===== config.mk =====
export PLATFORM = ihp-sg13g2
export DESIGN_NAME = a1csa_128bits
export DESIGN_NICKNAME = d
export VERILOG_FILES = /design/src/rtl/a1csa_128bits.sv
export SDC_FILE = /design/constraint.sdc
export NUM_CORES = 1
export LEC_CHECK = 0
export ABC_AREA = 1
export BUFFER_PORTS_ARGS = -buffer_cell sg13g2_buf_2
export CAP_MARGIN = 20
export CELL_PAD_IN_SITES_DETAIL_PLACEMENT = 0
export CELL_PAD_IN_SITES_GLOBAL_PLACEMENT = 2
export CORE_MARGIN = 17
export CORE_UTILIZATION = 29
export CTS_CLUSTER_SIZE = 7
export DETAILED_ROUTE_END_ITERATION = 12
export PLACE_DENSITY = 0.75
export SLEW_MARGIN = 20
export SYNTH_ARGS = -nofsm -noshare
export SYNTH_HDL_FRONTEND = slang
export SYNTH_SLANG_ARGS = --single-unit

===== constraint.sdc =====
create_clock -name clk -period 10.1 [get_ports clk]
set_input_delay 0.505 -clock clk [delete_from_list [all_inputs] [get_ports clk]]
set_output_delay 0.505 -clock clk [all_outputs]
set_load 0.005 [all_outputs]

===== src/rtl/a1csa_128bits.sv =====
// =============================================================================
// Module  : a1csa_128bits
// Brief   : Registered add-one carry-select adder, {cout, s} = a + b + cin.
// Revision: 1.0
// =============================================================================
`default_nettype none

module a1csa_128bits #(
    parameter int N   = 128,
    parameter int BLK = 8
) (
    input  logic         clk,
    input  logic         rst,
    input  logic         in_valid,
    input  logic         cin,
    input  logic [N-1:0] a,
    input  logic [N-1:0] b,
    output logic [N-1:0] s,
    output logic         cout,
    output logic         out_valid
);

    localparam int C_NBLK = N / BLK;

    // Returns {carry_out, sum} of a BLK-bit ripple-carry addition.
    function automatic logic [BLK:0] f_ripple_add(
        input logic [BLK-1:0] x,
        input logic [BLK-1:0] y,
        input logic           ci
    );
        logic           c;
        logic [BLK-1:0] sm;
        c  = ci;
        sm = '0;
        for (int k = 0; k < BLK; k++) begin
            sm[k] = x[k] ^ y[k] ^ c;
            c     = (x[k] & y[k]) | (c & (x[k] ^ y[k]));
        end
        return {c, sm};
    endfunction

    function automatic logic [BLK-1:0] f_incr(input logic [BLK-1:0] z);
        logic           c;
        logic [BLK-1:0] sm;
        c  = 1'b1;
        sm = '0;
        for (int k = 0; k < BLK; k++) begin
            sm[k] = z[k] ^ c;
            c     = c & z[k];
        end
        return sm;
    endfunction

    logic [N-1:0]    w_sum;
    logic [C_NBLK:0] w_carry;

    assign w_carry[0] = cin;

    if (N % BLK != 0) begin : g_param_check
        $error("a1csa_128bits: N (%0d) must be a multiple of BLK (%0d)", N, BLK);
    end

    for (genvar gi = 0; gi < C_NBLK; gi++) begin : g_blk
        if (gi == 0) begin : g_first
            logic [BLK:0] w_add;
            assign w_add          = f_ripple_add(a[BLK-1:0], b[BLK-1:0], w_carry[0]);
            assign w_sum[BLK-1:0] = w_add[BLK-1:0];
            assign w_carry[1]     = w_add[BLK];
        end else begin : g_upper
            logic [BLK:0]   w_z0;
            logic [BLK-1:0] w_z;
            logic [BLK-1:0] w_o;
            logic           w_kz;
            logic           w_ko;
            assign w_z0 = f_ripple_add(a[gi*BLK +: BLK], b[gi*BLK +: BLK], 1'b0);
            assign w_z  = w_z0[BLK-1:0];
            assign w_kz = w_z0[BLK];
            // Carry-in-1 result is z+1; it overflows only when z is all ones.
            assign w_o  = f_incr(w_z);
            assign w_ko = w_kz | (&w_z);
            assign w_sum[gi*BLK +: BLK] = w_carry[gi] ? w_o  : w_z;
            assign w_carry[gi+1]        = w_carry[gi] ? w_ko : w_kz;
        end
    end

    logic [N-1:0] s_q, s_d;
    logic         cout_q, cout_d;
    logic         out_valid_q, out_valid_d;

    always_comb begin
        s_d         = s_q;
        cout_d      = cout_q;
        out_valid_d = 1'b0;
        if (in_valid) begin
            s_d         = w_sum;
            cout_d      = w_carry[C_NBLK];
            out_valid_d = 1'b1;
        end
    end

    always_ff @(posedge clk) begin
        if (rst) begin
            s_q         <= '0;
            cout_q      <= 1'b0;
            out_valid_q <= 1'b0;
        end else begin
            s_q         <= s_d;
            cout_q      <= cout_d;
            out_valid_q <= out_valid_d;
        end
    end

    assign s         = s_q;
    assign cout      = cout_q;
    assign out_valid = out_valid_q;

endmodule

`default_nettype wire


==> results.json <==
{
  "worst_slew_pin_slew_ns": 0.230,
  "via_per_inst": 5.13,
  "power_density_nw_per_um2": 73.4,
  "cts_made_buffers": 49,
  "status": "complete, but fails checks",
  "crit_top_cell": "nand2_2",
  "place_inst": 1786,
  "final_nets": 2188,
  "dr.pass1.iters": 4,
  "clk_pin_slew_ns": 0.02,
  "synth_top_area_share": 0.352,
  "nFillCells": 4024,
  "power.leakage_nw": 2390,
  "overflow": 0,
  "syn_inst": 1238,
  "max-cap-violations": 0,
  "netlist_top_cells_count": "xor2_1 (219), a21oi_1 (166), o21ai_1 (159), dfrbpq_1 (130), and2_1 (93)",
  "routed_wl_um": 47500,
  "cp-end-kind": "register",
  "grt_max_degree": 17,
  "drv_fanout": 1,
  "rsz0062_at_grt": "true",
  "holdPathStages": 2,
  "ys_seq_area_frac": 0.352,
  "grt_pass1_wl_um": 69700,
  "relSlewSlack": 0.908,
  "cp_slowest_stage_delay_ns": 0.20,
  "grt_util_all_layers": 0.0750,
  "worst-setup-path-type": "in -> reg",
  "fin_crit_ns": 9.37,
  "wl_per_cell_um": 24.6,
  "cts_hold_buf": 0,
  "h-tree-depth": 5,
  "violations": "max-fanout violations",
  "ys.flop_type": "dfrbpq_1",
  "fin_area_um2": 25000,
  "ys_warn_count": 1,
  "maxSlewViolCount": 0,
  "peakVddDrop_mv": 2.54,
  "rows": 65,
  "placed_area_um2": 22800,
  "reg2reg_depth": 2,
  "tap_cells": 0,
  "die_h_um": 284,
  "syn_area_um2": 18100,
  "finClkSkew_ns": 0,
  "arrival_ns": 9.61,
  "drive_above_1_share": 0.254,
  "fin_util": 0.408,
  "cts_root_buffer": "buf_8",
  "yosys.area.top_type": "dfrbpq_1",
  "synth_area_leaders": "dfrbpq_1 (35%), xor2_1 (18%), a21oi_1 (8.3%), o21ai_1 (8.0%), xnor2_1 (6.1%)",
  "synth.most_common_cell": "xor2_1",
  "antenna_left": 0,
  "synth_seq_cells": 130,
  "syn_avg_cell_area_um2": 14.6,
  "clock_sinks": 130,
  "hold_viol": 0,
  "io-pin-count": 390,
  "grt_pass1_vias": 10300,
  "timing.fmax_mhz": 107,
  "clkLatencyLatePin_ns": 0.36,
  "area_delta_synth_final_pct": 38.3,
  "hpwl_um": 40000,
  "critPathLaunchType": "input port",
  "multi_input_area_um2": 11200,
  "r2r-start": "s[82]",
  "first_iter_violations": 401,
  "crit_slowest_cell": "nor3_2",
  "die_area_um2": 80600,
  "timing.rr.end": "s[82]",
  "antenna_cells": 0,
  "clock_path_buffers": 3,
  "hp-class": "in -> reg",
  "routabilityCongestion": 0.574,
  "finalSetupViolCount": 0,
  "synth_cell_types": 20,
  "coreArea_um2": 61300,
  "r2r_setup_slack_ns": 9.62,
  "cp_max_fo": 5,
  "critical_path_required_ns": 10.34,
  "holdPathEnd": "s[127]",
  "antenna_found_initial": 0,
  "fin_crit_sh": 0.927,
  "seqCellArea_um2": 6370,
  "worstHoldStart": "rst",
  "cts_tree": "done",
  "fp.dieW_um": 284,
  "io_buffers": 389,
  "drc_errors": 0,
  "routed-via-count": 9886,
  "fin_cells": 1928,
  "initial_core_util": 0.295
}
## worst max-delay path: cells and delay by family
family / cells / cell delay (ns)
compound gates: 2 / 0.20
buf+inv: 5 / 0.54
simple gates: 75 / 8.33
## flip-flops by register name, indices dropped and copies added (netlist names)
signal     flops
cout           1
s            128
out_valid      1
## layout make-up
class | instances | share of cell area
Clock buffer | 49 | 0.0601
Clock inverter | 2 | 0.000435
Inverter | 35 | 0.00768
Multi-Input combinational cell | 1029 | 0.449
Sequential cell | 130 | 0.254
Tie cell | 130 | 0.0377
Timing Repair Buffer | 553 | 0.191
## power breakdown
group / internal [mW] / switching [mW]
logic: 0.185 / 0.205
clock network: 0.469 / 0.198
registers: 0.759 / 0.0184
## metrics by stage
step                      setup slack [ns]  setup TNS, ns  total power [mW]  hold WS (ns)
after global routing                -0.261          -1.34              1.93         0.232
final                                0.733              0              1.84         0.268
after detailed placement            -0.659          -3.64              1.16         0.298
after global placement              -0.181         -0.601              1.16         0.300
after CTS                           0.0209              0              1.84         0.236
after floorplan                      0.495              0              1.02         0.284
## metal layers
metal   global-route usage  routed length [um]  up-vias
Metal1                   -                   -     5526
Metal2               0.176               25300     4284
Metal3               0.129               21800       76
Metal4                   0                 442        0
Metal5                   0                   0        -
## layout by cell type (no fill, tap or decap)
cell      count
buf_1       160
nand3_1      24
buf_2       390
dfrbpq_1    130
nor2b_1      21
and2_1       93
nor2_1       14
tiehi       130
xnor2_1      76
a21o_1       70
o21ai_1     159
a21oi_2       1
nor3_2       15
inv_1        36
inv_2         1
a21oi_1     166
nand2_2      28
nor2b_2       1
xor2_1      219
nor2_2        1
buf_16       17
buf_8        35
nand2b_1     38
nand2_1      80
nand4_1      23
## logic make-up after synthesis
kind of cell,count (synthesis),synth area share
AOI/OAI and AO/OA,396,0.213
and+or+nand+nor,338,0.171
xor gates and xnor gates,295,0.236
DFF,130,0.352
buffers and inverters,78,0.0277
other,1,0.000401
## repair_timing
action	4_1_cts	5_1_grt
setup buffers	4	87
pin swaps	0	23
endpoints found under the setup margin	5	16
resized for setup	0	6
## worst max-delay path by stage
| stage | cells past startpoint | startpoint | slack (ns) | end |
|---|---|---|---|---|
| 2_1_floorplan | 77 | cin | 0.49 | cout |
| 3_3_place_gp | 78 | cin | -0.18 | cout |
| 5_1_grt | 79 | a[9] | -0.26 | s[126] |
| 3_5_place_dp | 78 | a[0] | -0.66 | cout |
| 4_1_cts | 80 | a[0] | 0.02 | cout |
| 6_report | 82 | a[0] | 0.73 | cout |
Power figures use the tool's default switching activity.
